The PDK used here is ASAP7 with modified .lib files: the timing, capacitance and power values were changed, while the .lef, .gds and wire RC files are unchanged. All results below are for the modified .lib, and differ from what the original PDK gives.

### src/rtl/gf_add_arbiter.sv
// gf_add_arbiter: shares one gf_rca_adder among NUM_REQ requesters.
//
// Each cycle a round-robin search (starting at rr_ptr, wrapping upward)
// picks one pending requester, routes its operands and mode through the
// shared adder, and captures the result in a one-entry output register
// guarded by a valid/ready handshake.
//
// Ports:
//   clk            clock, all state on rising edge
//   rst            synchronous active-high reset
//   req_valid      per-requester operation pending
//   req_ready      one-hot accept (combinational), 0 when nothing accepted
//   req_gf_option  per-requester mode: 1 = GF(2) XOR add, 0 = binary add
//   req_a, req_b   operands, requester i at [i*DATA_WIDTH +: DATA_WIDTH]
//   out_valid      output register holds a result
//   out_ready      consumer takes the result
//   out_sum        registered adder result
//   out_id         index of the requester that produced out_sum
//   out_gf_option  mode used for out_sum
//   op_count       (GF_ADD_ARB_STAT_EN only) number of accepts, wraps
//   gf_count       (GF_ADD_ARB_STAT_EN only) number of GF-mode accepts, wraps
//
// Configuration macro: GF_ADD_ARB_STAT_EN adds the two statistics counters.
// Arbitration and datapath are identical with or without it.

// gf_rca_adder: ripple-carry adder whose carry chain is suppressed in GF(2)
// mode so that the sum degenerates to a bitwise XOR. The final carry out
// is not produced at all, which gives the modulo 2**DATA_WIDTH result.
module gf_rca_adder #(
  parameter int DATA_WIDTH = 32
) (
  input  logic [DATA_WIDTH-1:0] a,
  input  logic [DATA_WIDTH-1:0] b,
  input  logic                  gf_option,
  output logic [DATA_WIDTH-1:0] sum
);

  logic [DATA_WIDTH-1:0] carry;

  assign carry[0] = 1'b0;

  for (genvar i = 0; i < DATA_WIDTH; i++) begin : g_bit
    assign sum[i] = a[i] ^ b[i] ^ (carry[i] & ~gf_option);
    if (i < DATA_WIDTH - 1) begin : g_carry
      assign carry[i+1] = (a[i] & b[i]) | (carry[i] & (a[i] ^ b[i]));
    end
  end

endmodule

module gf_add_arbiter #(
  parameter int DATA_WIDTH = 32,
  parameter int NUM_REQ    = 4,
  parameter int ID_WIDTH   = 2
) (
  input  logic                            clk,
  input  logic                            rst,
  input  logic [NUM_REQ-1:0]              req_valid,
  output logic [NUM_REQ-1:0]              req_ready,
  input  logic [NUM_REQ-1:0]              req_gf_option,
  input  logic [NUM_REQ*DATA_WIDTH-1:0]   req_a,
  input  logic [NUM_REQ*DATA_WIDTH-1:0]   req_b,
  output logic                            out_valid,
  input  logic                            out_ready,
  output logic [DATA_WIDTH-1:0]           out_sum,
  output logic [ID_WIDTH-1:0]             out_id,
`ifdef GF_ADD_ARB_STAT_EN
  output logic [31:0]                     op_count,
  output logic [31:0]                     gf_count,
`endif
  output logic                            out_gf_option
);

  typedef enum logic {
    EMPTY = 1'b0,
    FULL  = 1'b1
  } state_t;

  state_t                state_q, state_d;
  logic [ID_WIDTH-1:0]   rr_ptr_q, rr_ptr_d;
  logic [DATA_WIDTH-1:0] out_sum_q, out_sum_d;
  logic [ID_WIDTH-1:0]   out_id_q, out_id_d;
  logic                  out_gf_option_q, out_gf_option_d;

  logic                  found;
  int                    grant_int;
  logic                  can_accept;
  logic                  accept;
  logic [DATA_WIDTH-1:0] sel_a;
  logic [DATA_WIDTH-1:0] sel_b;
  logic                  sel_gf;
  logic [DATA_WIDTH-1:0] adder_sum;

  // Round-robin search: walk offsets 0..NUM_REQ-1 from the pointer and keep
  // the first pending requester. An out-of-range pointer restarts at 0.
  always_comb begin
    int ptr_int;
    int idx;
    found     = 1'b0;
    grant_int = 0;
    idx       = 0;
    ptr_int   = int'(rr_ptr_q);
    if (ptr_int >= NUM_REQ) begin
      ptr_int = 0;
    end
    for (int k = 0; k < NUM_REQ; k++) begin
      idx = ptr_int + k;
      if (idx >= NUM_REQ) begin
        idx = idx - NUM_REQ;
      end
      for (int i = 0; i < NUM_REQ; i++) begin
        if (!found && (i == idx) && req_valid[i]) begin
          found     = 1'b1;
          grant_int = i;
        end
      end
    end
  end

  // The output register can take a new result when empty, or when full and
  // being drained this very cycle (back-to-back, no bubble). Reset blocks
  // any accept so that a pending result is simply dropped.
  always_comb begin
    can_accept = (state_q == EMPTY) || ((state_q == FULL) && out_ready);
    accept     = !rst && can_accept && found;
  end

  // One-hot ready to the winner plus the operand mux into the shared adder.
  always_comb begin
    req_ready = '0;
    sel_a     = '0;
    sel_b     = '0;
    sel_gf    = 1'b0;
    for (int i = 0; i < NUM_REQ; i++) begin
      if (i == grant_int) begin
        req_ready[i] = accept;
        sel_a        = req_a[i*DATA_WIDTH +: DATA_WIDTH];
        sel_b        = req_b[i*DATA_WIDTH +: DATA_WIDTH];
        sel_gf       = req_gf_option[i];
      end
    end
  end

  gf_rca_adder #(
    .DATA_WIDTH(DATA_WIDTH)
  ) u_adder (
    .a         (sel_a),
    .b         (sel_b),
    .gf_option (sel_gf),
    .sum       (adder_sum)
  );

  // Next-state for the output register, FSM and round-robin pointer.
  // The pointer only moves on an accept, to the slot after the winner.
  always_comb begin
    int nxt;
    state_d         = state_q;
    rr_ptr_d        = rr_ptr_q;
    out_sum_d       = out_sum_q;
    out_id_d        = out_id_q;
    out_gf_option_d = out_gf_option_q;
    nxt             = grant_int + 1;
    if (nxt >= NUM_REQ) begin
      nxt = 0;
    end
    if (accept) begin
      state_d         = FULL;
      out_sum_d       = adder_sum;
      out_id_d        = ID_WIDTH'(grant_int);
      out_gf_option_d = sel_gf;
      rr_ptr_d        = ID_WIDTH'(nxt);
    end else if ((state_q == FULL) && out_ready) begin
      state_d = EMPTY;
    end
  end

  always_ff @(posedge clk) begin
    if (rst) begin
      state_q         <= EMPTY;
      rr_ptr_q        <= '0;
      out_sum_q       <= '0;
      out_id_q        <= '0;
      out_gf_option_q <= 1'b0;
    end else begin
      state_q         <= state_d;
      rr_ptr_q        <= rr_ptr_d;
      out_sum_q       <= out_sum_d;
      out_id_q        <= out_id_d;
      out_gf_option_q <= out_gf_option_d;
    end
  end

  assign out_valid     = (state_q == FULL);
  assign out_sum       = out_sum_q;
  assign out_id        = out_id_q;
  assign out_gf_option = out_gf_option_q;

`ifdef GF_ADD_ARB_STAT_EN
  logic [31:0] op_count_q, op_count_d;
  logic [31:0] gf_count_q, gf_count_d;

  // Counters wrap naturally at 32 bits.
  always_comb begin
    op_count_d = op_count_q;
    gf_count_d = gf_count_q;
    if (accept) begin
      op_count_d = op_count_q + 32'd1;
      if (sel_gf) begin
        gf_count_d = gf_count_q + 32'd1;
      end
    end
  end

  always_ff @(posedge clk) begin
    if (rst) begin
      op_count_q <= '0;
      gf_count_q <= '0;
    end else begin
      op_count_q <= op_count_d;
      gf_count_q <= gf_count_d;
    end
  end

  assign op_count = op_count_q;
  assign gf_count = gf_count_q;
`endif

endmodule

### config.mk
export PLATFORM = asap7
export DESIGN_NAME = gf_add_arbiter
export DESIGN_NICKNAME = d
export VERILOG_FILES = /design/src/rtl/gf_add_arbiter.sv
export SDC_FILE = /design/constraint.sdc
export NUM_CORES = 1
export LEC_CHECK = 0
export BUFFER_PORTS_ARGS = -buffer_cell BUFx2_ASAP7_75t_R
export CORE_UTILIZATION = 53
export CORNER = TC
export DETAILED_ROUTE_END_ITERATION = 10
export PLACE_DENSITY = 0.95
export SETUP_SLACK_MARGIN = 30.0
export SLEW_MARGIN = 20
export SYNTH_ARGS = -nofsm -noshare
export SYNTH_HDL_FRONTEND = slang
export SYNTH_SLANG_ARGS = --single-unit
export TC_NLDM_LIB_FILES = /design/modified/asap7sc7p5t_AO_RVT_TT_nldm_211120.lib /design/modified/asap7sc7p5t_INVBUF_RVT_TT_nldm_220122.lib /design/modified/asap7sc7p5t_OA_RVT_TT_nldm_211120.lib /design/modified/asap7sc7p5t_SIMPLE_RVT_TT_nldm_211120.lib /design/modified/asap7sc7p5t_SEQ_RVT_TT_nldm_220123.lib
### constraint.sdc
# times in ps, capacitances in fF
create_clock -name clk -period 1460 [get_ports clk]
set_clock_uncertainty 20 [all_clocks]
set_input_delay 219 -clock clk [delete_from_list [all_inputs] [get_ports clk]]
set_output_delay 219 -clock clk [all_outputs]
set_load 2 [all_outputs]
### asap7_excerpts/config.mk
# Excerpt of asap7/config.mk
# The design's config.mk overrides what is set with ?=.
export DONT_USE_CELLS          = *x1p*_ASAP7* *xp*_ASAP7*
export DONT_USE_CELLS          += SDF* ICG*
export MIN_ROUTING_LAYER       ?= M2
export MIN_CLK_ROUTING_LAYER   ?= M4
export MAX_ROUTING_LAYER       ?= M7
### asap7_excerpts/tech.lef
# Excerpt of asap7/lef/asap7_tech_1x_201209.lef
LAYER M1
  TYPE ROUTING ;
  DIRECTION VERTICAL ;
  PITCH 0.036 ;
  WIDTH 0.018 ;
END M1
LAYER M2
  TYPE ROUTING ;
  DIRECTION HORIZONTAL ;
  WIDTH 0.018 ;
  PITCH 0.045 0.036 ;
END M2
LAYER M3
  TYPE ROUTING ;
  DIRECTION VERTICAL ;
  PITCH 0.036 ;
  WIDTH 0.018 ;
END M3
LAYER M4
  TYPE ROUTING ;
  DIRECTION HORIZONTAL ;
  PITCH 0.048 ;
  WIDTH 0.024 ;
END M4
LAYER M5
  TYPE ROUTING ;
  DIRECTION VERTICAL ;
  PITCH 0.048 ;
  WIDTH 0.024 ;
END M5
LAYER M6
  TYPE ROUTING ;
  DIRECTION HORIZONTAL ;
  PITCH 0.064 ;
  WIDTH 0.032 ;
END M6
LAYER M7
  TYPE ROUTING ;
  DIRECTION VERTICAL ;
  PITCH 0.064 ;
  WIDTH 0.032 ;
  TYPE ROUTING ;
  DIRECTION VERTICAL ;
END M7
# Excerpt of asap7/lef/asap7sc7p5t_28_R_1x_220121a.lef
SITE asap7sc7p5t
  CLASS CORE ;
  SIZE 0.054 BY 0.270 ;
END asap7sc7p5t
### asap7_excerpts/setRC.tcl
# Excerpt of asap7/setRC.tcl
# Resistance in kohm and capacitance in fF, per um of wire. Final timing uses extracted values instead.
set_layer_rc -layer M2 -resistance 4.62311E-02 -capacitance 1.84542E-01
set_layer_rc -layer M3 -resistance 3.63251E-02 -capacitance 1.53955E-01
set_layer_rc -layer M4 -resistance 2.03083E-02 -capacitance 1.89434E-01
set_layer_rc -layer M5 -resistance 1.93005E-02 -capacitance 1.71593E-01
set_layer_rc -layer M6 -resistance 1.18619E-02 -capacitance 1.76146E-01
set_layer_rc -layer M7 -resistance 1.25311E-02 -capacitance 1.47030E-01
set_wire_rc -signal -resistance 3.23151E-02 -capacitance 1.73323E-01
set_wire_rc -clock -resistance 5.13971E-02 -capacitance 1.44549E-01
### asap7_excerpts/modified/cells.lib
/* Modified .lib (not the original ASAP7 values) */
/* Excerpt of the modified library that the flow read. Cells: for some kinds of gate, the type with
   the most total area after synthesis of the first run. It also covers part of the worst setup path
   after layout of the first run. Some of that path's arcs have their delay table, with only the
   index points near the path's slews and loads. Where several tables fit an arc's edges, the
   slowest sets its delay; tables that set no delay on this path are left out. The other tables are
   samples, cut to their first index points. Units and nominal conditions, the same in each file,
   are given once. Other cells, attributes and tables are omitted. */
/* /design/modified/asap7sc7p5t_AO_RVT_TT_nldm_211120.lib (modified) */
library (asap7sc7p5t_AO_RVT_TT_nldm_211120) {
  delay_model : table_lookup;
  capacitive_load_unit (1,ff);
  leakage_power_unit : "1pW";
  time_unit : "1ps";
  voltage_unit : "1V";
  nom_voltage : 0.7;
  lu_table_template (delay_template_7x7_x1) {
    variable_1 : input_net_transition;
    variable_2 : total_output_net_capacitance;
  }
  power_lut_template (power_template_7x7_x1) {
    variable_1 : input_transition_time;
    variable_2 : total_output_net_capacitance;
  }
  cell (AO221x1_ASAP7_75t_R) {
    area : 0.1458;
    leakage_power () {
      value : 59.1957;
    }
    pin (Y) {
      direction : output;
      function : "(A1 * A2) + (B1 * B2) + (C)";
      internal_power () {
        related_pin : "C";
        when : "(!A1 * !A2 * !B1 * !B2)";
        rise_power (power_template_7x7_x1) {
          index_1 ("5, 10, 20");
          index_2 ("0.72, 1.44, 2.88");
          values ( \
            "0.114868, 0.119487, 0.123823", \
            "0.112108, 0.116529, 0.12117", \
            "0.10674, 0.109879, 0.113423" \
          );
        }
      }
    }
    pin (A1) {
      direction : input;
      capacitance : 0.401123;
    }
    pin (A2) {
      direction : input;
      capacitance : 0.371965;
    }
    pin (B1) {
      direction : input;
      capacitance : 0.440161;
    }
    pin (B2) {
      direction : input;
      capacitance : 0.412211;
    }
    pin (C) {
      direction : input;
      capacitance : 0.409409;
    }
  }
  cell (AO222x2_ASAP7_75t_R) {
    area : 0.17496;
    pin (Y) {
      direction : output;
      function : "(A1 * A2) + (B1 * B2) + (C1 * C2)";
      timing () {
        related_pin : "C1";
        timing_sense : positive_unate;
        timing_type : combinational;
        when : "(A1 * !A2 * B1 * !B2 * C2)";
        cell_fall (delay_template_7x7_x1) {
          index_1 ("80, 160, 320");
          index_2 ("1.44, 2.88");
          values ( \
            "54.2666, 58.3198", \
            "68.9582, 73.282", \
            "89.3723, 94.1436" \
          );
        }
      }
    }
    pin (A1) {
      direction : input;
      capacitance : 0.465765;
    }
    pin (A2) {
      direction : input;
      capacitance : 0.437466;
    }
    pin (B1) {
      direction : input;
      capacitance : 0.462738;
    }
    pin (B2) {
      direction : input;
      capacitance : 0.424189;
    }
    pin (C1) {
      direction : input;
      capacitance : 0.500772;
    }
    pin (C2) {
      direction : input;
      capacitance : 0.463919;
    }
  }
}
/* /design/modified/asap7sc7p5t_INVBUF_RVT_TT_nldm_220122.lib (modified) */
library (asap7sc7p5t_INVBUF_RVT_TT_nldm_211120) {
  lu_table_template (delay_template_7x7_x1) {
    variable_1 : input_net_transition;
    variable_2 : total_output_net_capacitance;
  }
  cell (BUFx2_ASAP7_75t_R) {
    area : 0.0729;
    leakage_power () {
      value : 65.4845;
    }
    pin (Y) {
      direction : output;
      function : "A";
      timing () {
        related_pin : "A";
        timing_sense : positive_unate;
        timing_type : combinational;
        cell_rise (delay_template_7x7_x1) {
          index_1 ("5, 10");
          index_2 ("11.52, 23.04");
          values ( \
            "32.4002, 51.827", \
            "33.9051, 53.3105" \
          );
        }
      }
    }
    pin (A) {
      direction : input;
      capacitance : 0.470166;
    }
  }
  cell (INVx1_ASAP7_75t_R) {
    area : 0.04374;
    leakage_power () {
      value : 33.2532;
    }
    pin (Y) {
      direction : output;
      function : "!A";
      timing () {
        related_pin : "A";
        timing_sense : negative_unate;
        timing_type : combinational;
        cell_fall (delay_template_7x7_x1) {
          index_1 ("20, 40, 80");
          index_2 ("2.88, 5.76");
          values ( \
            "18.9538, 28.5279", \
            "25.3207, 36.1005", \
            "34.1925, 48.5568" \
          );
        }
      }
    }
    pin (A) {
      direction : input;
      capacitance : 0.595131;
    }
  }
}
/* /design/modified/asap7sc7p5t_OA_RVT_TT_nldm_211120.lib (modified) */
library (asap7sc7p5t_OA_RVT_TT_nldm_211120) {
  lu_table_template (delay_template_7x7_x1) {
    variable_1 : input_net_transition;
    variable_2 : total_output_net_capacitance;
  }
  cell (OA21x2_ASAP7_75t_R) {
    area : 0.10206;
    pin (Y) {
      direction : output;
      function : "(A1 * B) + (A2 * B)";
      timing () {
        related_pin : "A2";
        timing_sense : positive_unate;
        timing_type : combinational;
        cell_rise (delay_template_7x7_x1) {
          index_1 ("10, 20");
          index_2 ("1.44, 2.88");
          values ( \
            "31.1816, 36.3984", \
            "35.6157, 40.8802" \
          );
        }
      }
    }
    pin (A1) {
      direction : input;
      capacitance : 0.593512;
    }
    pin (A2) {
      direction : input;
      capacitance : 0.625833;
    }
    pin (B) {
      direction : input;
      capacitance : 0.61274;
    }
  }
  cell (OAI21x1_ASAP7_75t_R) {
    area : 0.11664;
    leakage_power () {
      value : 98.0595;
    }
    pin (Y) {
      direction : output;
      function : "(!A1 * !A2) + (!B)";
    }
    pin (A1) {
      direction : input;
      capacitance : 1.19027;
    }
    pin (A2) {
      direction : input;
      capacitance : 1.01917;
    }
    pin (B) {
      direction : input;
      capacitance : 1.33824;
    }
  }
}
/* /design/modified/asap7sc7p5t_SIMPLE_RVT_TT_nldm_211120.lib (modified) */
library (asap7sc7p5t_SIMPLE_RVT_TT_nldm_211120) {
  lu_table_template (delay_template_7x7_x1) {
    variable_1 : input_net_transition;
    variable_2 : total_output_net_capacitance;
  }
  power_lut_template (power_template_7x7_x1) {
    variable_1 : input_transition_time;
    variable_2 : total_output_net_capacitance;
  }
  cell (AND2x2_ASAP7_75t_R) {
    area : 0.08748;
    leakage_power () {
      value : 145.292;
    }
    pin (Y) {
      direction : output;
      function : "(A * B)";
    }
    pin (A) {
      direction : input;
      capacitance : 0.454326;
    }
    pin (B) {
      direction : input;
      capacitance : 0.494743;
    }
  }
  cell (AND4x1_ASAP7_75t_R) {
    area : 0.10206;
    pin (Y) {
      direction : output;
      function : "(A * B * C * D)";
      timing () {
        related_pin : "B";
        timing_sense : positive_unate;
        timing_type : combinational;
        cell_rise (delay_template_7x7_x1) {
          index_1 ("10, 20");
          index_2 ("0.72, 1.44");
          values ( \
            "37.4931, 42.853", \
            "40.3072, 45.6543" \
          );
        }
      }
    }
    pin (A) {
      direction : input;
      capacitance : 0.558943;
    }
    pin (B) {
      direction : input;
      capacitance : 0.51937;
    }
    pin (C) {
      direction : input;
      capacitance : 0.516346;
    }
    pin (D) {
      direction : input;
      capacitance : 0.533712;
    }
  }
  cell (MAJx2_ASAP7_75t_R) {
    area : 0.13122;
    leakage_power () {
      value : 143.548;
    }
    pin (Y) {
      direction : output;
      function : "(A * B) + (A * C) + (B * C)";
      timing () {
        related_pin : "A";
        timing_sense : positive_unate;
        timing_type : combinational;
        cell_rise (delay_template_7x7_x1) {
          index_1 ("5, 10, 20");
          index_2 ("1.44, 2.88, 5.76");
          values ( \
            "20.062, 23.6219, 29.6664", \
            "21.4276, 24.9805, 31.0247", \
            "24.4222, 27.9612, 34.0047" \
          );
        }
      }
    }
    pin (A) {
      direction : input;
      capacitance : 0.507975;
    }
    pin (B) {
      direction : input;
      capacitance : 0.958553;
    }
    pin (C) {
      direction : input;
      capacitance : 0.815159;
    }
  }
  cell (NAND2x1_ASAP7_75t_R) {
    area : 0.08748;
    leakage_power () {
      value : 54.7413;
    }
    pin (Y) {
      direction : output;
      function : "(!A) + (!B)";
      timing () {
        related_pin : "A";
        timing_sense : negative_unate;
        timing_type : combinational;
        cell_rise (delay_template_7x7_x1) {
          index_1 ("10, 20, 40");
          index_2 ("1.44, 2.88, 5.76");
          values ( \
            "11.9717, 16.5238, 25.5852", \
            "14.8161, 19.4246, 28.4855", \
            "20.003, 25.3947, 34.5401" \
          );
        }
      }
    }
    pin (A) {
      direction : input;
      capacitance : 0.752539;
    }
    pin (B) {
      direction : input;
      capacitance : 0.752652;
    }
  }
  cell (NOR2x1_ASAP7_75t_R) {
    area : 0.08748;
    leakage_power () {
      value : 58.2646;
    }
    pin (Y) {
      direction : output;
      function : "(!A * !B)";
      timing () {
        related_pin : "A";
        timing_sense : negative_unate;
        timing_type : combinational;
        cell_rise (delay_template_7x7_x1) {
          index_1 ("5, 10, 20");
          index_2 ("0.72, 1.44");
          values ( \
            "9.59102, 12.4904", \
            "11.1448, 14.0671", \
            "13.6119, 16.8636" \
          );
        }
      }
    }
    pin (A) {
      direction : input;
      capacitance : 0.841142;
    }
    pin (B) {
      direction : input;
      capacitance : 0.854431;
    }
  }
  cell (OR3x1_ASAP7_75t_R) {
    area : 0.08748;
    leakage_power () {
      value : 49.3933;
    }
    pin (Y) {
      direction : output;
      function : "(A) + (B) + (C)";
    }
    pin (A) {
      direction : input;
      capacitance : 0.632915;
    }
    pin (B) {
      direction : input;
      capacitance : 0.591776;
    }
    pin (C) {
      direction : input;
      capacitance : 0.592082;
    }
  }
  cell (OR3x2_ASAP7_75t_R) {
    area : 0.10206;
    pin (Y) {
      direction : output;
      function : "(A) + (B) + (C)";
      timing () {
        related_pin : "A";
        timing_sense : positive_unate;
        timing_type : combinational;
        cell_rise (delay_template_7x7_x1) {
          index_1 ("20, 40");
          index_2 ("1.44, 2.88");
          values ( \
            "23.0294, 26.6918", \
            "28.4201, 32.1172" \
          );
        }
      }
    }
    pin (A) {
      direction : input;
      capacitance : 0.632862;
    }
    pin (B) {
      direction : input;
      capacitance : 0.58969;
    }
    pin (C) {
      direction : input;
      capacitance : 0.621103;
    }
  }
  cell (XNOR2x2_ASAP7_75t_R) {
    area : 0.16038;
    leakage_power () {
      value : 137.191;
    }
    pin (Y) {
      direction : output;
      function : "(A * B) + (!A * !B)";
      timing () {
        related_pin : "A";
        timing_sense : positive_unate;
        timing_type : combinational;
        when : "B";
        cell_rise (delay_template_7x7_x1) {
          index_1 ("5, 10, 20");
          index_2 ("1.44, 2.88, 5.76");
          values ( \
            "22.3441, 26.115, 32.5908", \
            "23.5222, 27.2926, 33.7697", \
            "25.8161, 29.574, 36.027" \
          );
        }
      }
      internal_power () {
        related_pin : "B";
        when : "!A";
        rise_power (power_template_7x7_x1) {
          index_1 ("5, 10");
          index_2 ("1.44, 2.88, 5.76");
          values ( \
            "0.749227, 0.761219, 0.773003", \
            "0.74317, 0.754665, 0.766017" \
          );
        }
      }
    }
    pin (A) {
      direction : input;
      capacitance : 0.81703;
    }
    pin (B) {
      direction : input;
      capacitance : 0.789892;
    }
  }
}
/* /design/modified/asap7sc7p5t_SEQ_RVT_TT_nldm_220123.lib (modified) */
library (asap7sc7p5t_SEQ_RVT_TT_nldm_220123) {
  lu_table_template (delay_template_7x7) {
    variable_1 : input_net_transition;
    variable_2 : total_output_net_capacitance;
  }
  power_lut_template (passive_power_template_7x1) {
    variable_1 : input_transition_time;
  }
  cell (DFFHQNx1_ASAP7_75t_R) {
    area : 0.2916;
    leakage_power () {
      value : 227.44;
    }
    pin (QN) {
      direction : output;
      function : "IQN";
      timing () {
        related_pin : "CLK";
        timing_sense : non_unate;
        timing_type : rising_edge;
        cell_rise (delay_template_7x7) {
          index_1 ("5, 10, 20");
          index_2 ("0.72, 1.44, 2.88");
          values ( \
            "47.8233, 52.7937, 60.8888", \
            "49.5835, 54.5595, 62.6564", \
            "52.907, 57.8844, 65.9803" \
          );
        }
      }
    }
    pin (CLK) {
      direction : input;
      capacitance : 0.422515;
      internal_power () {
        when : "(!D * !QN)";
        fall_power (passive_power_template_7x1) {
          index_1 ("5, 10");
          values ( \
            "0.745988, 0.741527" \
          );
        }
      }
    }
    pin (D) {
      direction : input;
      capacitance : 0.497352;
    }
    ff (IQN,IQNN) {
      clocked_on : "CLK";
      next_state : "!D";
    }
  }
}
(results with the modified .lib)
# [After elaboration in Yosys (flattened, before gate mapping)]
# Index checks and enable logic that the tools add are counted.
# W data, S select, Z words.
[classes] add_sub_neg=8 n_mul=0 n_div=0 magnitude_cmp=5 n_eq_ne=15 shift=0 muxes=54 n_bitwise=187 reduce_logical=57
[ops] op="$mux W32" count=25
[ops] op="$eq A3 B32 Y1 const A" count=10
[ops] op="$eq A2 B32 Y1 const A" count=5
[ops] op="$logic_not A32 Y1" count=5
[ops] op="$and A1 B1 Y1" count=92
[ops] op="$xor A1 B1 Y1" count=63
[ops] op="$logic_and A1 B1 Y1" count=34
[ops] op="$add A32 B2 Y32 const B" count=1
[ops] op="$ge A32 B4 Y1 const B" count=1
[ops] op="$or A1 B1 Y1" count=30
[ops] op="$mux W1" count=27
[ops] op="$logic_not A1 Y1" count=16
[ops] op="$sub A3 B3 Y4 const B" count=3
[ops] op="$ge A3 B3 Y1 const B" count=3
[ops] op="$add A2 B2 Y3 const B" count=2
[ops] op="$mux W2" count=2
[ops] op="$sub A2 B3 Y4 const B" count=1
[ops] op="$add A2 B1 Y3 const B" count=1
[ops] op="$ge A2 B3 Y1 const B" count=1
[ops] op="$not A1 Y1" count=2
[ops] op="$reduce_bool A2 Y1" count=1
[ops] op="$logic_or A1 B1 Y1" count=1
[totals] reg_bits=38 latch_bits=0 ramBits=0 romBits=0 word_cells=331 n_memories=0

# [Longest topological paths before layout]
# Gate-level depths: netlist of the first run.
[logic_depth] depth_word=133 ltp_mapped=23

# [Modules after synthesis]
# A second synthesis of the first run with hierarchy kept.
[unflattened] cells_unflattened=594 hier_area_um2=72.419
[by_module_without_submodules] module="gf_add_arbiter" instances=1 cells_each=373 area_per_inst_um2=45.213 seq_area_each_um2=11.081
[by_module_without_submodules] module="gf_rca_adder" instances=1 cells_each=221 area_per_inst_um2=27.206 seq_area_each_um2=0.000

# [Worst setup path before layout of the first run]
# OpenSTA, ideal clock, no wires.
[synth_path] kind="input -> register" from="in req_valid[3]" to="reg out_sum_q[31], in the netlist out_sum[31]" t_arrival_ps=1000.7 t_required_ps=1424.7 setup_slack_ps=424.1 path_stages=22 n_path_buf=2 path_cell_list="BUFx6f > NOR2x2 > OA211x2 > BUFx6f > OAI21x1 > AND4x2 > OA22x2 > AO32x2 > OA211x2 > OA21x2 > OA211x2 > AO21x1 > AOI221x1 > OA211x2 > OA31x2 > OA211x2 > OA31x2 > OA31x2 > OAI22x1 > AO221x1 > AND4x1 > OR3x2"
[synth_via] elab_chain_cells=118 elab_cells_between_ends=205 classes_between="eq/ne: 3; mux: 38; bitwise: 125; reduce/logical: 39"
[synth_lines] item="start: declaration" line_no="58" source="input logic [NUM_REQ-1:0] req_valid,"
[synth_lines] item="$logic_and A1 B1 Y1" line_no="112" source="if (!found && (i == idx) && req_valid[i]) begin"
[synth_lines] item="$mux W1" line_no="112"
[synth_lines] item="$logic_not A1 Y1" line_no="112"
[synth_lines] item="$logic_and A1 B1 Y1 (2 in series)" line_no="112"
[synth_lines] item="$mux W1" line_no="112"
[synth_lines] item="$logic_not A1 Y1" line_no="112"
[synth_lines] item="$logic_and A1 B1 Y1 (2 in series)" line_no="112"
[synth_lines] item="$mux W1" line_no="112"
[synth_lines] item="[... 100 more ...]"
[synth_lines] item="$and A1 B1 Y1" line_no="45" source="assign carry[i+1] = (a[i] & b[i]) | (carry[i] & (a[i] ^ b[i]));"
[synth_lines] item="$or A1 B1 Y1" line_no="45"
[synth_lines] item="$and A1 B1 Y1" line_no="45"
[synth_lines] item="$or A1 B1 Y1" line_no="45"
[synth_lines] item="$and A1 B1 Y1" line_no="45"
[synth_lines] item="$or A1 B1 Y1" line_no="45"
[synth_lines] item="$and A1 B1 Y1" line_no="43" source="assign sum[i] = a[i] ^ b[i] ^ (carry[i] & ~gf_option);"
[synth_lines] item="$xor A1 B1 Y1" line_no="43"
[synth_lines] item="end signal: assignment" line_no="187" source="out_sum_q <= out_sum_d;"
[synth_lines] item="end: declaration" line_no="81" source="logic [DATA_WIDTH-1:0] out_sum_q, out_sum_d;"
# Several ways; a longest one is shown, not always the timed one.
# A chain may end at the register's enable or synchronous reset.

# [Final worst setup path of the first run]
[layout_path] from="in req_valid[2]" to="reg out_sum_q[31], in the netlist out_sum[31]"
[layout_via] elab_chain_cells=122 elab_cells_between_ends=210 classes_between="eq/ne: 3; mux: 40; bitwise: 125; reduce/logical: 42"
[layout_lines] item="$logic_and A1 B1 Y1" line_no="112"
[layout_lines] item="$mux W1" line_no="112"
[layout_lines] item="$logic_not A1 Y1" line_no="112"
[layout_lines] item="$logic_and A1 B1 Y1 (2 in series)" line_no="112"
[layout_lines] item="$mux W1" line_no="112"
[layout_lines] item="$logic_not A1 Y1" line_no="112"
[layout_lines] item="$logic_and A1 B1 Y1 (2 in series)" line_no="112"
[layout_lines] item="$mux W1" line_no="112"
[layout_lines] item="[... 104 more ...]"
[layout_lines] item="$and A1 B1 Y1" line_no="45"
[layout_lines] item="$or A1 B1 Y1" line_no="45"
[layout_lines] item="$and A1 B1 Y1" line_no="45"
[layout_lines] item="$or A1 B1 Y1" line_no="45"
[layout_lines] item="$and A1 B1 Y1" line_no="45"
[layout_lines] item="$or A1 B1 Y1" line_no="45"
[layout_lines] item="$and A1 B1 Y1" line_no="43"
[layout_lines] item="$xor A1 B1 Y1" line_no="43"
# Several ways; a longest one is shown, not always the timed one.

# [Cells and area after synthesis of the first run, for the excerpt's cell types]
[synth_cell_usage] lib_cell="DFFHQNx1" count=38 total_area_um2=11.081
[synth_cell_usage] lib_cell="XNOR2x2" count=45 total_area_um2=7.217
[synth_cell_usage] lib_cell="AO221x1" count=45 total_area_um2=6.561
[synth_cell_usage] lib_cell="OAI21x1" count=46 total_area_um2=5.365
[synth_cell_usage] lib_cell="BUFx2" count=50 total_area_um2=3.645
[synth_cell_usage] lib_cell="OR3x1" count=41 total_area_um2=3.587
[synth_cell_usage] lib_cell="NAND2x1" count=36 total_area_um2=3.149
[synth_cell_usage] lib_cell="INVx1" count=63 total_area_um2=2.756
[synth_cell_usage] lib_cell="OA21x2" count=27 total_area_um2=2.756
[synth_cell_usage] lib_cell="AND2x2" count=30 total_area_um2=2.624
[synth_cell_usage] lib_cell="AO222x2" count=12 total_area_um2=2.100
[synth_cell_usage] lib_cell="MAJx2" count=10 total_area_um2=1.312
[synth_cell_usage] lib_cell="NOR2x1" count=13 total_area_um2=1.137
[synth_cell_usage] lib_cell="AND4x1" count=7 total_area_um2=0.714
[synth_cell_usage] lib_cell="OR3x2" count=1 total_area_um2=0.102
[synth_cell_usage] lib_cell="types not in the excerpt (27)" count=206 total_area_um2=25.821
[synth_cell_usage] lib_cell="total" count=670 total_area_um2=79.928

# [Worst setup path after layout of the first run, arc by arc]
# Extracted parasitics: loads include the wires, and delays are computed at the effective capacitance, not at the whole load.
[layout_launch] kind="input -> register" port_arrival_ps=219.0
[layout_path_arcs] lib_cell="BUFx2" pins="A -> Y" edges="rise -> rise" wire_delay_in_ps=0.0 input_transition_ps=0.1 fanout=20 output_load_fF=13.33 cell_delay_ps=33.0
[layout_path_arcs] lib_cell="INVx1" pins="A -> Y" edges="rise -> fall" wire_delay_in_ps=1.9 input_transition_ps=56.1 fanout=7 output_load_fF=4.89 cell_delay_ps=37.3
[layout_path_arcs] lib_cell="OA211x2" pins="A2 -> Y" edges="fall -> fall" wire_delay_in_ps=0.3 input_transition_ps=47.8 fanout=12 output_load_fF=13.10 cell_delay_ps=96.1
[layout_path_arcs] lib_cell="OR2x2" pins="A -> Y" edges="fall -> fall" wire_delay_in_ps=1.0 input_transition_ps=79.7 fanout=48 output_load_fF=26.17 cell_delay_ps=78.5
[layout_path_arcs] lib_cell="AO222x2" pins="C1 -> Y" edges="fall -> fall" wire_delay_in_ps=10.2 input_transition_ps=126.8 fanout=1 output_load_fF=0.53 cell_delay_ps=60.2
[layout_path_arcs] lib_cell="AO21x1" pins="B -> Y" edges="fall -> fall" wire_delay_in_ps=0.0 input_transition_ps=13.4 fanout=3 output_load_fF=2.13 cell_delay_ps=25.6
[layout_path_arcs] lib_cell="OA22x2" pins="B2 -> Y" edges="fall -> fall" wire_delay_in_ps=0.1 input_transition_ps=20.3 fanout=1 output_load_fF=0.82 cell_delay_ps=41.5
[layout_path_arcs] lib_cell="NAND2x1" pins="A -> Y" edges="fall -> rise" wire_delay_in_ps=0.1 input_transition_ps=13.8 fanout=2 output_load_fF=1.77 cell_delay_ps=14.1
[layout_path_arcs] lib_cell="OA21x2" pins="A2 -> Y" edges="rise -> rise" wire_delay_in_ps=0.1 input_transition_ps=18.0 fanout=2 output_load_fF=1.97 cell_delay_ps=36.6
[layout_path_arcs] lib_cell="OA211x2" pins="A1 -> Y" edges="rise -> rise" wire_delay_in_ps=0.2 input_transition_ps=20.9 fanout=2 output_load_fF=1.32 cell_delay_ps=43.1
[layout_path_arcs] lib_cell="AO21x1" pins="A2 -> Y" edges="rise -> rise" wire_delay_in_ps=0.1 input_transition_ps=19.7 fanout=3 output_load_fF=2.70 cell_delay_ps=26.6
[layout_path_arcs] lib_cell="AOI221x1" pins="B2 -> Y" edges="rise -> fall" wire_delay_in_ps=0.3 input_transition_ps=25.9 fanout=3 output_load_fF=2.27 cell_delay_ps=24.2
[layout_path_arcs] lib_cell="OA211x2" pins="A1 -> Y" edges="fall -> fall" wire_delay_in_ps=0.3 input_transition_ps=37.7 fanout=2 output_load_fF=1.64 cell_delay_ps=57.0
[layout_path_arcs] lib_cell="OA31x2" pins="A2 -> Y" edges="fall -> fall" wire_delay_in_ps=0.2 input_transition_ps=22.8 fanout=3 output_load_fF=1.63 cell_delay_ps=40.6
[layout_path_arcs] lib_cell="OA211x2" pins="B -> Y" edges="fall -> fall" wire_delay_in_ps=0.1 input_transition_ps=19.9 fanout=3 output_load_fF=2.40 cell_delay_ps=60.6
[layout_path_arcs] lib_cell="OA31x2" pins="A2 -> Y" edges="fall -> fall" wire_delay_in_ps=0.2 input_transition_ps=26.8 fanout=2 output_load_fF=1.67 cell_delay_ps=42.0
[layout_path_arcs] lib_cell="OA31x2" pins="A1 -> Y" edges="fall -> fall" wire_delay_in_ps=0.1 input_transition_ps=20.2 fanout=4 output_load_fF=3.67 cell_delay_ps=46.2
[layout_path_arcs] lib_cell="OAI22x1" pins="A2 -> Y" edges="fall -> rise" wire_delay_in_ps=0.7 input_transition_ps=30.7 fanout=3 output_load_fF=2.35 cell_delay_ps=35.1
[layout_path_arcs] lib_cell="AO221x1" pins="A1 -> Y" edges="rise -> rise" wire_delay_in_ps=0.3 input_transition_ps=47.4 fanout=2 output_load_fF=1.30 cell_delay_ps=37.7
[layout_path_arcs] lib_cell="AND4x1" pins="B -> Y" edges="rise -> rise" wire_delay_in_ps=0.1 input_transition_ps=16.9 fanout=1 output_load_fF=0.70 cell_delay_ps=39.3
[layout_path_arcs] lib_cell="OR3x2" pins="A -> Y" edges="rise -> rise" wire_delay_in_ps=0.1 input_transition_ps=23.0 fanout=1 output_load_fF=0.67 cell_delay_ps=21.9
[layout_path_end] t_arrival_ps=1132.5 t_required_ps=1474.4 setup_slack_ps=341.9

(results with the modified .lib)
==> results.rst, run 1 <==
.. list-table::
   :header-rows: 1

   * - Metric
     - Value
   * - Initial Utilization
     - 53.9%
   * - Sinks on the clock net
     - 38
   * - Number of register bits inferred by synthesis
     - 38
   * - Maximum root-to-sink buffer count
     - 2
   * - DIE WIDTH
     - 14.3 um
   * - Fin Setup TNS
     - 0 ps
   * - Ports
     - 307
   * - Slew headroom
     - 31.2%
   * - Insertion delay to the later sink of the worst-skew pair
     - 46 ps
   * - Worst IR Drop VDD
     - 0.000779 V
   * - Nets in the synthesized netlist
     - 937
   * - Worst hold-check path type
     - flip-flop to flip-flop
   * - DRT M2 WL
     - 740 um
   * - Critical Setup Path Class
     - input pin to flip-flop
   * - Iteration-0 DRC count of the detailed router
     - 267
   * - Number of detailed-routing iterations run before antenna repair
     - 4
   * - Htree depth
     - 2
   * - Pin slew with the least headroom to its limit
     - 220 ps
   * - Total of max-cap violations
     - 0
   * - Total setup violations reported at the end of the flow
     - 0
   * - CP startpoint kind
     - input pin
   * - Minimum period implied by the final worst setup slack
     - 1118 ps
   * - Cell count after synthesis
     - 670
   * - Worst EP arrival
     - 1133 ps
   * - Port bufs
     - 306
   * - DR DRC count
     - 0
   * - Global-route wire length before repair
     - 3630 um
   * - YS warnings
     - 1
   * - Netlist area before placement
     - 79.9 um^2
   * - # Post-CTS Setup Buffers
     - 0
   * - Global routing usage summed across all routing layers
     - 13.5%
   * - Vias in the first global route
     - 7383
   * - Critical path capture point type
     - flip-flop
   * - Post-DRT Antenna Nets
     - 0
   * - Largest fanout of any net on the critical path
     - 48
   * - RSZ-0062 raised after global routing
     - false
   * - Clk slew on worst S/H paths
     - 19 ps
   * - Leakage power of the design
     - 50.1 nW
   * - Cells resized by post-CTS repair
     - 0
   * - Synthesis-to-finish area growth
     - 26.7%
   * - Number of distinct library cells after synthesis
     - 42
   * - Net total in the final layout
     - 1194
   * - Placement Rows
     - 45
   * - Ratio of cells with drive above 1 in the final layout
     - 56.6%
   * - Routed via count divided by cell count
     - 7.89
   * - Largest net degree at the start of global routing
     - 50
   * - Routability congestion estimate
     - 0.614
   * - Final antenna diode count
     - 0
   * - Setup slack, reg-to-reg
     - 430 ps
   * - Drt total wl
     - 2320 um
   * - Final Total Pwr
     - 0.259 mW
   * - Final Hold Viols
     - 0
   * - TritonCTS clock tree
     - built
   * - Run status
     - finished clean
   * - Power per unit of standard cell area
     - 2560 nW/um^2
   * - Tcrit/Tclk final
     - 76.6%
   * - Post-cts hold buffer count
     - 0
   * - DIE AREA
     - 204 um^2
   * - F_max
     - 894 MHz
   * - Number of vias after detailed routing
     - 8029
   * - Routed wl M3
     - 1020 um
   * - Pins Over Slew Limit
     - 0
   * - Die Height
     - 14.3 um
   * - Buffer cell driving the clock tree root
     - BUFx4_ASAP7_75t_R
   * - Crit path required time
     - 1474 ps
   * - Routed wirelength normalized by instance count
     - 2.28 um
   * - Part of the Yosys area used for sequential elements
     - 13.9%
   * - Total M4 wirelength after detailed routing
     - 400 um
   * - Core region area
     - 148 um^2
   * - Total gr overflow
     - 0
   * - Post-detail-place hpwl
     - 1910 um
   * - Inserted Clock Buffers
     - 5
   * - Placed instance count
     - 1010
   * - Final cell count without fillers
     - 1018
   * - Mean post-synth cell area
     - 0.119 um^2
-- placed cells by master (no fill, tap or decap), types with 4 or more instances in the layout --
| cell type | netlist | final |
|---|---|---|
| BUFx4_ASAP7_75t_R | 0 | 5 |
| NOR2x1_ASAP7_75t_R | 13 | 13 |
| NAND2x1_ASAP7_75t_R | 36 | 36 |
| XNOR2x2_ASAP7_75t_R | 45 | 45 |
| OA211x2_ASAP7_75t_R | 21 | 21 |
| MAJx2_ASAP7_75t_R | 10 | 10 |
| OR4x1_ASAP7_75t_R | 4 | 4 |
| AND2x2_ASAP7_75t_R | 30 | 30 |
| OA31x2_ASAP7_75t_R | 5 | 5 |
| AO21x1_ASAP7_75t_R | 37 | 37 |
| AND3x1_ASAP7_75t_R | 10 | 10 |
| AND4x1_ASAP7_75t_R | 7 | 7 |
| AO211x2_ASAP7_75t_R | 14 | 14 |
| AO221x1_ASAP7_75t_R | 45 | 45 |
| AOI21x1_ASAP7_75t_R | 7 | 7 |
| AO22x1_ASAP7_75t_R | 11 | 11 |
| XOR2x2_ASAP7_75t_R | 15 | 15 |
| BUFx2_ASAP7_75t_R | 50 | 307 |
| DFFHQNx1_ASAP7_75t_R | 38 | 38 |
| OR2x2_ASAP7_75t_R | 15 | 15 |
| OAI21x1_ASAP7_75t_R | 46 | 46 |
| AO32x1_ASAP7_75t_R | 35 | 35 |
| OA21x2_ASAP7_75t_R | 27 | 27 |
| INVx1_ASAP7_75t_R | 63 | 63 |
| AO222x2_ASAP7_75t_R | 12 | 12 |
| OR3x1_ASAP7_75t_R | 41 | 41 |
-- state kept, by name, indices dropped and copies added, names as in the netlist --
register,cells
out_gf_option,1
out_id,2
out_sum,32
out_valid,1
rr_ptr_q,2
-- area by class of cell --
cell class                      count  area (um^2)
Multi-Input combinational cell    507         61.3
Inverter                           66         2.95
Sequential cell                    38         11.1
Clock buffer                        7        0.700
Fill cell                         774         47.0
Timing Repair Buffer              309         22.6
Tap cell                           90         2.62
Clock inverter                      1       0.0583
-- synthesized netlist by cell type --
master                 n  area share [%]
AO211x2_ASAP7_75t_R   14             4.1
NOR2x1_ASAP7_75t_R    13             1.4
OA211x2_ASAP7_75t_R   21             3.1
AO32x2_ASAP7_75t_R     1            0.16
INVx1_ASAP7_75t_R     63             3.4
BUFx3_ASAP7_75t_R      5            0.55
BUFx4f_ASAP7_75t_R     1            0.15
AO32x1_ASAP7_75t_R    35             5.1
AND2x2_ASAP7_75t_R    30             3.3
OA22x2_ASAP7_75t_R     3            0.55
AOI22x1_ASAP7_75t_R    1            0.18
AO22x1_ASAP7_75t_R    11             1.8
AOI221x1_ASAP7_75t_R   2            0.51
OR3x2_ASAP7_75t_R      1            0.13
BUFx6f_ASAP7_75t_R     3            0.55
AND4x1_ASAP7_75t_R     7            0.89
AND3x1_ASAP7_75t_R    10             1.1
AO221x1_ASAP7_75t_R   45             8.2
INVx2_ASAP7_75t_R      2            0.15
OR4x1_ASAP7_75t_R      4            0.51
NOR3x1_ASAP7_75t_R     2            0.40
AO222x2_ASAP7_75t_R   12             2.6
NAND2x1_ASAP7_75t_R   36             3.9
OA21x2_ASAP7_75t_R    27             3.4
XOR2x2_ASAP7_75t_R    15             3.0
XNOR2x2_ASAP7_75t_R   45             9.0
NOR2x2_ASAP7_75t_R     1            0.18
OAI22x1_ASAP7_75t_R    1            0.18
OR2x2_ASAP7_75t_R     15             1.6
AOI211x1_ASAP7_75t_R   3            0.66
XNOR2x1_ASAP7_75t_R    1            0.22
BUFx2_ASAP7_75t_R     50             4.6
AO31x2_ASAP7_75t_R     2            0.58
DFFHQNx1_ASAP7_75t_R  38              14
OA31x2_ASAP7_75t_R     5             1.4
AOI21x1_ASAP7_75t_R    7             1.0
MAJx2_ASAP7_75t_R     10             1.6
OAI21x1_ASAP7_75t_R   46             6.7
AO21x1_ASAP7_75t_R    37             4.0
INVx3_ASAP7_75t_R      1           0.091
AND4x2_ASAP7_75t_R     3            0.44
OR3x1_ASAP7_75t_R     41             4.5
-- cells by family after synthesis --
family	synth area share [%]
AO/OA/AOI/OAI	44.3
AND/OR/NAND/NOR	18.4
buffers and inverters	9.49
XOR/XNOR	12.3
flip-flops	13.9
adder cells (fa/ha/maj)	1.64
-- critical path: stages --
cell and delay [ps]:
BUFx2_ASAP7_75t_R 33, INVx1_ASAP7_75t_R 37, OA211x2_ASAP7_75t_R 96, OR2x2_ASAP7_75t_R 79, AO222x2_ASAP7_75t_R 60, AO21x1_ASAP7_75t_R 26, OA22x2_ASAP7_75t_R 42, NAND2x1_ASAP7_75t_R 14
OA21x2_ASAP7_75t_R 37, OA211x2_ASAP7_75t_R 43, AO21x1_ASAP7_75t_R 27, AOI221x1_ASAP7_75t_R 24, OA211x2_ASAP7_75t_R 57, OA31x2_ASAP7_75t_R 41, OA211x2_ASAP7_75t_R 61, OA31x2_ASAP7_75t_R 42
OA31x2_ASAP7_75t_R 46, OAI22x1_ASAP7_75t_R 35, AO221x1_ASAP7_75t_R 38, AND4x1_ASAP7_75t_R 39, OR3x2_ASAP7_75t_R 22
-- per-stage QoR --
| step | worst slack, ps | cell area (um^2) | util (%) | hold slack, ps |
|---|---|---|---|---|
| 3_5_place_dp | 292 | 100 | 67.8 | 50.4 |
| 2_1_floorplan | 424 | 79.9 | - | 48.8 |
| 6_report | 342 | 101 | 68.3 | 50.6 |
| 4_1_cts | 345 | 101 | 68.3 | 51.1 |
| 3_3_place_gp | 303 | 100 | 67.8 | 50.6 |
| 5_1_grt | 316 | 101 | 68.3 | 54.0 |
-- power by group --
part           switching [mW]  leakage, nW  total (mW)  internal, mW
Clock                 0.00932        0.418      0.0167       0.00740
Combinational          0.0677         41.1       0.177         0.109
Sequential            0.00576         8.55      0.0662        0.0604
-- routing by layer --
metal	global-route usage [%]	vias up	part of all wire, %
M7	0	-	0
M6	0	0	0
M5	5.48	2	7.0
M4	5.11	175	17
M3	25.8	813	44
M2	29.7	4014	32
M1	-	3025	-
-- path summary, 6_finish.rpt --
path	from	end	cells past startpoint
hold / removal	out_sum[18]	out_sum[18]	2
setup / recovery	req_valid[2]	out_sum[31]	21
hold reg to reg	out_sum[18]	out_sum[18]	2
setup reg to reg	rr_ptr_q[0]	out_sum[31]	20
Note: power is estimated with default switching activity, not from simulation.
==> inputs of run 2 (changes only) <==
--- a/config.mk
+++ b/config.mk
@@ -6,10 +6,10 @@
 export NUM_CORES = 1
 export LEC_CHECK = 0
 export BUFFER_PORTS_ARGS = -buffer_cell BUFx2_ASAP7_75t_R
-export CORE_UTILIZATION = 53
+export CORE_UTILIZATION = 49
 export CORNER = TC
 export DETAILED_ROUTE_END_ITERATION = 10
-export PLACE_DENSITY = 0.95
+export PLACE_DENSITY = 0.94
 export SETUP_SLACK_MARGIN = 30.0
 export SLEW_MARGIN = 20
 export SYNTH_ARGS = -nofsm -noshare
==> constraint.sdc (replaced) <==
# times in ps, capacitances in fF
create_clock -name clk -period 1070 [get_ports clk]
set_clock_uncertainty 20 [all_clocks]
set_input_delay 160.5 -clock clk [delete_from_list [all_inputs] [get_ports clk]]
set_output_delay 160.5 -clock clk [all_outputs]
set_load 2 [all_outputs]
(results with the modified .lib)
==> results.rst, run 2 (synthesized netlist as in run 1, its figures left out) <==
.. list-table::
   :header-rows: 1

   * - Metric
     - Value
   * - Run status
     - finished clean
   * - Critical path's slowest cell
     - OA211x2_ASAP7_75t_R
   * - CP startpoint kind
     - input pin
   * - Total M4 wirelength after detailed routing
     - 456 um (+14%)
   * - Htree depth
     - 2 (unchanged)
   * - Synthesis-to-finish area growth
     - 28.1%
   * - Post-cts hold buffer count
     - 0 (unchanged)
   * - Post-layout instance area
     - 102 um^2 (+1.1%)
   * - Design internal power
     - 0.242 mW (+37%)
   * - Final antenna diode count
     - 0 (unchanged)
   * - Fin Setup TNS
     - 0 ps (unchanged)
   * - Combinational Power Share
     - 68.5% (+0.5 points)
   * - Placed instance count
     - 1025 (+1.5%)
   * - DRT M2 WL
     - 716 um (-3.2%)
   * - Final Hold Viols
     - 0 (unchanged)
   * - Total gr overflow
     - 0 (unchanged)
   * - Post-DRT Antenna Nets
     - 0 (unchanged)
   * - Max stage delay on crit path
     - 68 ps (-28 ps)
   * - Switching power
     - 0.114 mW (+38%)
   * - Worst Hold Depth
     - 2 (unchanged)
   * - Cell area reported after detailed placement
     - 102 um^2 (+1.1%)
   * - Critical path cell sequence
     - BUFx2, INVx1, OA211x2, BUFx3, OAI21x1, AND4x2, OA22x2, AO32x2, OA211x2, OA21x2, OA211x2, AO21x1, AOI221x1, OA211x2, OA31x2, OA211x2, OA31x2, OA31x2, OAI22x1, AO221x1, AND4x1, OR3x2
   * - # Post-CTS Setup Buffers
     - 0 (unchanged)
   * - Clock share of power
     - 6.5% (about the same)
   * - Register share of total power
     - 25.1% (-0.4 points)
   * - Minimum period implied by the final worst setup slack
     - 1015 ps
   * - Ports
     - 307 (unchanged)
   * - Tcrit/Tclk final
     - 94.8%
   * - Final cell count without fillers
     - 1033 (+1.5%)
   * - Worst IR Drop VDD
     - 0.00105 V (+34%)
   * - Most common cell after layout, fill and taps aside
     - BUFx2_ASAP7_75t_R
   * - DR top layer
     - M5
   * - Total setup violations reported at the end of the flow
     - 0 (unchanged)
   * - Buffer cell driving the clock tree root
     - BUFx4_ASAP7_75t_R
   * - Initial Utilization
     - 49.4% (-4.5 points)
   * - Net total in the final layout
     - 1205 (+0.92%)
   * - DIE AREA
     - 218 um^2 (+7.0%)
   * - Switching share of total power
     - 32.1% (+0.13 points)
   * - Die Height
     - 14.8 um (+3.4%)
   * - Largest fanout of any net on the critical path
     - 10 (-79%)
   * - Placement Rows
     - 47 (+4.4%)
   * - Post-detail-place hpwl
     - 1990 um (+4.1%)
   * - Maximum root-to-sink buffer count
     - 2 (unchanged)
   * - Number of vias after detailed routing
     - 8146 (+1.5%)
   * - F_max
     - 985 MHz
   * - Clk slew on worst S/H paths
     - 19 ps (about the same)
   * - Crit path required time
     - 1085 ps (-390 ps)
   * - Global routing usage summed across all routing layers
     - 12.8% (-0.70 points)
   * - Power per unit of standard cell area
     - 3480 nW/um^2 (+36%)
   * - Sinks on the clock net
     - 38 (unchanged)
   * - Routability congestion estimate
     - 0.609 (-0.93%)
   * - Inserted Clock Buffers
     - 5 (unchanged)
   * - DR DRC count
     - 0 (unchanged)
   * - Pin slew with the least headroom to its limit
     - 244 ps (+23.8 ps)
   * - Ratio of cells with drive above 1 in the final layout
     - 57.1% (+0.51 points)
   * - Global-route wire length before repair
     - 3580 um (-1.5%)
   * - RSZ-0062 raised after global routing
     - false
   * - Core region area
     - 162 um^2 (+9.1%)
   * - Final core utilization
     - 63.3% (-5.0 points)
   * - Worst hold-check path type
     - flip-flop to flip-flop
   * - Pins Over Slew Limit
     - 0 (unchanged)
   * - Total of max-cap violations
     - 0 (unchanged)
   * - Critical path capture point type
     - flip-flop
   * - DIE WIDTH
     - 14.8 um (+3.4%)
   * - Port bufs
     - 306 (unchanged)
   * - Drt total wl
     - 2420 um (+4.1%)
   * - TritonCTS clock tree
     - built
   * - Iteration-0 DRC count of the detailed router
     - 362 (+36%)
   * - Worst EP arrival
     - 1030 ps (-103 ps)
   * - Critical Setup Path Class
     - input pin to flip-flop
   * - Number of inserted filler cells in the final layout
     - 831 (+7.4%)
   * - Number of flip-flops under the largest register name
     - 32 (unchanged)
   * - Routed via count divided by cell count
     - 7.89 (about the same)
   * - Vias in the first global route
     - 7652 (+3.6%)
   * - Slew headroom
     - 23.8% (-7.4 points)
   * - Leakage power of the design
     - 50.8 nW (+1.5%)
   * - Largest net degree at the start of global routing
     - 45 (-10%)
   * - Number of detailed-routing iterations run before antenna repair
     - 4 (unchanged)
   * - Most frequent cell on the critical path
     - OA211x2_ASAP7_75t_R
   * - Final hold slack
     - 50.5 ps (-0.158 ps)
   * - Insertion delay to the later sink of the worst-skew pair
     - 46 ps (about the same)
   * - Routed wl M3
     - 1070 um (+5.2%)
   * - Reg2Reg Depth
     - 21 (+5.0%)
   * - Routed wirelength normalized by instance count
     - 2.34 um (+2.6%)
   * - Commonest non-fill, non-tap cells in the layout
     - BUFx2_ASAP7_75t_R, INVx1_ASAP7_75t_R, OAI21x1_ASAP7_75t_R
==> run 2: cell types whose count changed in the layout (fill, tap and decap cells not counted), sizes merged <==
cell / before / now
BUF: 316 / 327
==> run 2: through the flow <==
| step | power [mW] | setup WS, ps |
|---|---|---|
| after CTS | 0.356 | 54.2 |
| after global routing | 0.367 | 32.7 |
| final | 0.356 | 55.2 |
| after floorplan | 0.295 | 92.6 |
| after detailed placement | 0.334 | 4.59 |
| after global placement | 0.332 | 22.4 |
==> run 2: metal layers <==
metal  GRT usage, %  up-vias
M7                0        -
M6                0        0
M5             4.30        0
M4             5.37      175
M3             25.5      839
M2             27.4     4086
M1                -     3046
==> run 2: path summary, 6_finish.rpt <==
check	start	end	slack, ps
setup / recovery	req_valid[2]	out_sum[31]	55
hold / removal	out_sum[27]	out_sum[27]	50
hold reg to reg	out_sum[27]	out_sum[27]	50
setup reg to reg	rr_ptr_q[0]	out_sum[31]	117
==> run 2: power by group through the flow <==
stage | Clock, mW | Sequential [mW] | Combinational (mW)
global placement | 0 | 0.0911 | 0.241
global route | 0.0243 | 0.0899 | 0.253
finish | 0.0231 | 0.0892 | 0.244
CTS | 0.0232 | 0.0893 | 0.243
detailed placement | 0 | 0.0914 | 0.243
floorplan | 0 | 0.0902 | 0.205
==> run 2: final cells by class <==
type,instances,area (um^2),share of cell area [%]
tap,94,2.74,2.68
inverter,66,2.95,2.88
multi-input combinational,507,61.3,59.9
clock buffer,7,0.700,0.684
timing repair buffer,320,23.5,23.0
clock inverter,1,0.0583,0.0570
sequential,38,11.1,10.8
==> run 2: repair_timing <==
action                     4_1_cts  5_1_grt
setup endpoints to repair        0        1
hold endpoints to repair         0        0
resized for setup                0        1
==> run 2: critical path: cells and delay by family <==
kind / cells / cell delay (ps)
buffers and inverters: 3 / 83
AND/OR/NAND/NOR: 3 / 120
AO/OA/AOI/OAI: 16 / 658
==> inputs of run 3 (changes only) <==
--- a/config.mk
+++ b/config.mk
@@ -5,9 +5,10 @@
 export SDC_FILE = /design/constraint.sdc
 export NUM_CORES = 1
 export LEC_CHECK = 0
-export BUFFER_PORTS_ARGS = -buffer_cell BUFx2_ASAP7_75t_R
+export BUFFER_PORTS_ARGS = -buffer_cell BUFx3_ASAP7_75t_R
 export CORE_UTILIZATION = 49
 export CORNER = TC
+export CTS_CLUSTER_DIAMETER = 25
 export DETAILED_ROUTE_END_ITERATION = 10
 export PLACE_DENSITY = 0.94
 export SETUP_SLACK_MARGIN = 30.0
(results with the modified .lib)
==> results.rst, run 3 (synthesized netlist as in run 1, its figures left out) <==
.. list-table::
   :header-rows: 1

   * - Metric
     - Value
   * - Run status
     - finished clean
   * - Total M4 wirelength after detailed routing
     - 432 um (-5.3%)
   * - Storage element area
     - 11.1 um^2 (unchanged)
   * - Clock share of power
     - 6.1% (-0.4 points)
   * - M2 Usage GRT
     - 28.8% (+1.5 points)
   * - Leakage power of the design
     - 56.1 nW (+10%)
   * - # Post-CTS Setup Buffers
     - 0 (unchanged)
   * - Buffer cell driving the clock tree root
     - BUFx4_ASAP7_75t_R
   * - Routed wirelength normalized by instance count
     - 2.39 um (+2.2%)
   * - Net total in the final layout
     - 1206 (+0.083%)
   * - Worst EP arrival
     - 1032 ps (+2 ps)
   * - Inserted Clock Buffers
     - 5 (unchanged)
   * - Initial Utilization
     - 49.4% (unchanged)
   * - Number of vias after detailed routing
     - 8110 (-0.44%)
   * - DRT M2 WL
     - 763 um (+6.6%)
   * - Clk slew on worst S/H paths
     - 19 ps (about the same)
   * - Global routing usage summed across all routing layers
     - 13.2% (+0.38 points)
   * - Total gr overflow
     - 0 (unchanged)
   * - Number of inserted filler cells in the final layout
     - 855 (+2.9%)
   * - Core region area
     - 162 um^2 (unchanged)
   * - Most used routing layer in global routing
     - M2
   * - Final Hold Viols
     - 0 (unchanged)
   * - Placement Rows
     - 47 (unchanged)
   * - Tcrit/Tclk final
     - 95.0% (+0.14 points)
   * - CP startpoint kind
     - input pin
   * - DIE WIDTH
     - 14.8 um (unchanged)
   * - Pin slew with the least headroom to its limit
     - 207 ps (-36.8 ps)
   * - Die Height
     - 14.8 um (unchanged)
   * - Combinational Power Share
     - 69.4% (+0.9 points)
   * - Sinks on the clock net
     - 38 (unchanged)
   * - Drt total wl
     - 2480 um (+2.3%)
   * - Htree depth
     - 2 (unchanged)
   * - Largest fanout of any net on the critical path
     - 20 (+10)
   * - Total setup violations reported at the end of the flow
     - 0 (unchanged)
   * - Routed wl M3
     - 1110 um (+3.1%)
   * - Total of max-cap violations
     - 0 (unchanged)
   * - Post-DRT Antenna Nets
     - 0 (unchanged)
   * - Final antenna diode count
     - 0 (unchanged)
   * - Switching power
     - 0.115 mW (+0.72%)
   * - Power per unit of standard cell area
     - 3420 nW/um^2 (-1.7%)
   * - DIE AREA
     - 218 um^2 (unchanged)
   * - Commonest non-fill, non-tap cells in the layout
     - BUFx3_ASAP7_75t_R, INVx1_ASAP7_75t_R, OAI21x1_ASAP7_75t_R
   * - DR DRC count
     - 0 (unchanged)
   * - Number of flip-flops under the largest register name
     - 32 (unchanged)
   * - Largest net degree at the start of global routing
     - 41 (-8.9%)
   * - Most common cell after layout, fill and taps aside
     - BUFx3_ASAP7_75t_R
   * - RSZ-0062 raised after global routing
     - false
   * - Routed via count divided by cell count
     - 7.84 (-0.54%)
   * - Minimum period implied by the final worst setup slack
     - 1016 ps (+1.45 ps)
   * - Insertion delay to the later sink of the worst-skew pair
     - 46 ps (about the same)
   * - Number of detailed-routing iterations run before antenna repair
     - 4 (unchanged)
   * - Final hold slack
     - 51.3 ps (+0.806 ps)
   * - Multi-input logic area
     - 61.3 um^2 (about the same)
   * - Crit path required time
     - 1085 ps (about the same)
   * - Critical Setup Path Class
     - input pin to flip-flop
   * - Fin Setup TNS
     - 0 ps (unchanged)
   * - Vias in the first global route
     - 7461 (-2.5%)
   * - Maximum root-to-sink buffer count
     - 2 (unchanged)
   * - TritonCTS clock tree
     - built
   * - Ports
     - 307 (unchanged)
   * - Register share of total power
     - 24.5% (-0.6 points)
   * - Design internal power
     - 0.250 mW (+3.5%)
   * - Switching share of total power
     - 31.5% (-0.59 points)
   * - Routability congestion estimate
     - 0.600 (-1.5%)
   * - Iteration-0 DRC count of the detailed router
     - 323 (-11%)
   * - Global-route wire length before repair
     - 3670 um (+2.5%)
   * - Synthesis-to-finish area growth
     - 33.7%
   * - Ratio of cells with drive above 1 in the final layout
     - 57.1% (about the same)
   * - M4 Use GR
     - 5.44% (+0.074 points)
   * - Port bufs
     - 306 (unchanged)
   * - Final core utilization
     - 66.1% (+2.8 points)
   * - Post-detail-place hpwl
     - 2030 um (+2.0%)
   * - Worst IR Drop VDD
     - 0.000971 V (-7.2%)
   * - Worst hold-check path type
     - flip-flop to flip-flop
   * - Fraction of M3 tracks used by global routing
     - 25.9% (+0.38 points)
   * - Pins Over Slew Limit
     - 0 (unchanged)
   * - F_max
     - 984 MHz (-0.14%)
   * - Critical path capture point type
     - flip-flop
   * - Slew headroom
     - 35.3% (+12 points)
==> run 3: cell count changes in the layout (fill, tap and decap cells not counted) <==
| cell | previous run | this run |
|---|---|---|
| BUFx2_ASAP7_75t_R | 307 | 2 |
| BUFx3_ASAP7_75t_R | 14 | 321 |
| INVx3_ASAP7_75t_R | 1 | 2 |
| OR2x2_ASAP7_75t_R | 14 | 15 |
| BUFx4f_ASAP7_75t_R | 1 | 0 |
| OR2x4_ASAP7_75t_R | 1 | 0 |
| INVx2_ASAP7_75t_R | 3 | 2 |
==> run 3: final cells by class <==
class                           instances  area share [%]
Clock buffer                            7           0.614
Timing Repair Buffer                  321            26.3
Clock inverter                          1          0.0682
Tap cell                               94            2.57
Multi-Input combinational cell        507            57.3
Inverter                               66            2.76
Sequential cell                        38            10.4
==> run 3: timing repair <==
item	in CTS	in global routing
hold buffers	0	0
hold endpoints to repair	0	0
gates resized for setup	0	0
endpoints found under the setup margin	0	1
==> run 3: worst max-delay path, stage by stage <==
cell and delay [ps]:
BUFx3_ASAP7_75t_R 25, INVx1_ASAP7_75t_R 31, OA211x2_ASAP7_75t_R 68, BUFx3_ASAP7_75t_R 32
OAI21x1_ASAP7_75t_R 23, AND4x2_ASAP7_75t_R 58, OA22x2_ASAP7_75t_R 37, AO32x2_ASAP7_75t_R 30
OA211x2_ASAP7_75t_R 47, OA21x2_ASAP7_75t_R 41, OA211x2_ASAP7_75t_R 44, AO21x1_ASAP7_75t_R 26
AOI221x1_ASAP7_75t_R 24, OA211x2_ASAP7_75t_R 57, OA31x2_ASAP7_75t_R 41, OA211x2_ASAP7_75t_R 61
OA21x2_ASAP7_75t_R 43, OA31x2_ASAP7_75t_R 45, OAI22x1_ASAP7_75t_R 33, AO221x1_ASAP7_75t_R 37
AND4x1_ASAP7_75t_R 39, OR3x2_ASAP7_75t_R 22
==> run 3: layer usage <==
layer / part of all wire, % / vias up
M7: 0 / -
M2: 31 / 4131
M6: 0 / 0
M3: 45 / 756
M1: - / 3049
M4: 17 / 174
M5: 7.0 / 0
==> run 3: through the flow <==
stage / power [mW] / cells / setup slack, ps / instance area (um^2)
finish: 0.365 / 1034 / 53.7 / 107
global route: 0.377 / 1034 / 31.7 / 107
CTS: 0.365 / 1034 / 55.6 / 107
detailed placement: 0.344 / 1026 / 4.45 / 106
global placement: 0.342 / 1026 / 15.9 / 106
floorplan: 0.295 / 670 / 92.6 / 79.9
==> run 3: worst paths after layout <==
check	start	to	slack, ps	cells after the start
worst max-delay path	req_valid[2]	out_sum[31]	54	22
worst min-delay path	out_sum[18]	out_sum[18]	51	2
worst max register to register	rr_ptr_q[1]	out_sum[31]	100	20
worst min register to register	out_sum[18]	out_sum[18]	51	2
==> run 3: power groups by stage <==
stage,Clock (mW),Combinational [mW],Sequential (mW)
2_1_floorplan,0,0.205,0.0902
3_3_place_gp,0,0.250,0.0914
3_5_place_dp,0,0.253,0.0916
4_1_cts,0.0226,0.253,0.0895
5_1_grt,0.0240,0.263,0.0900
6_report,0.0224,0.253,0.0894
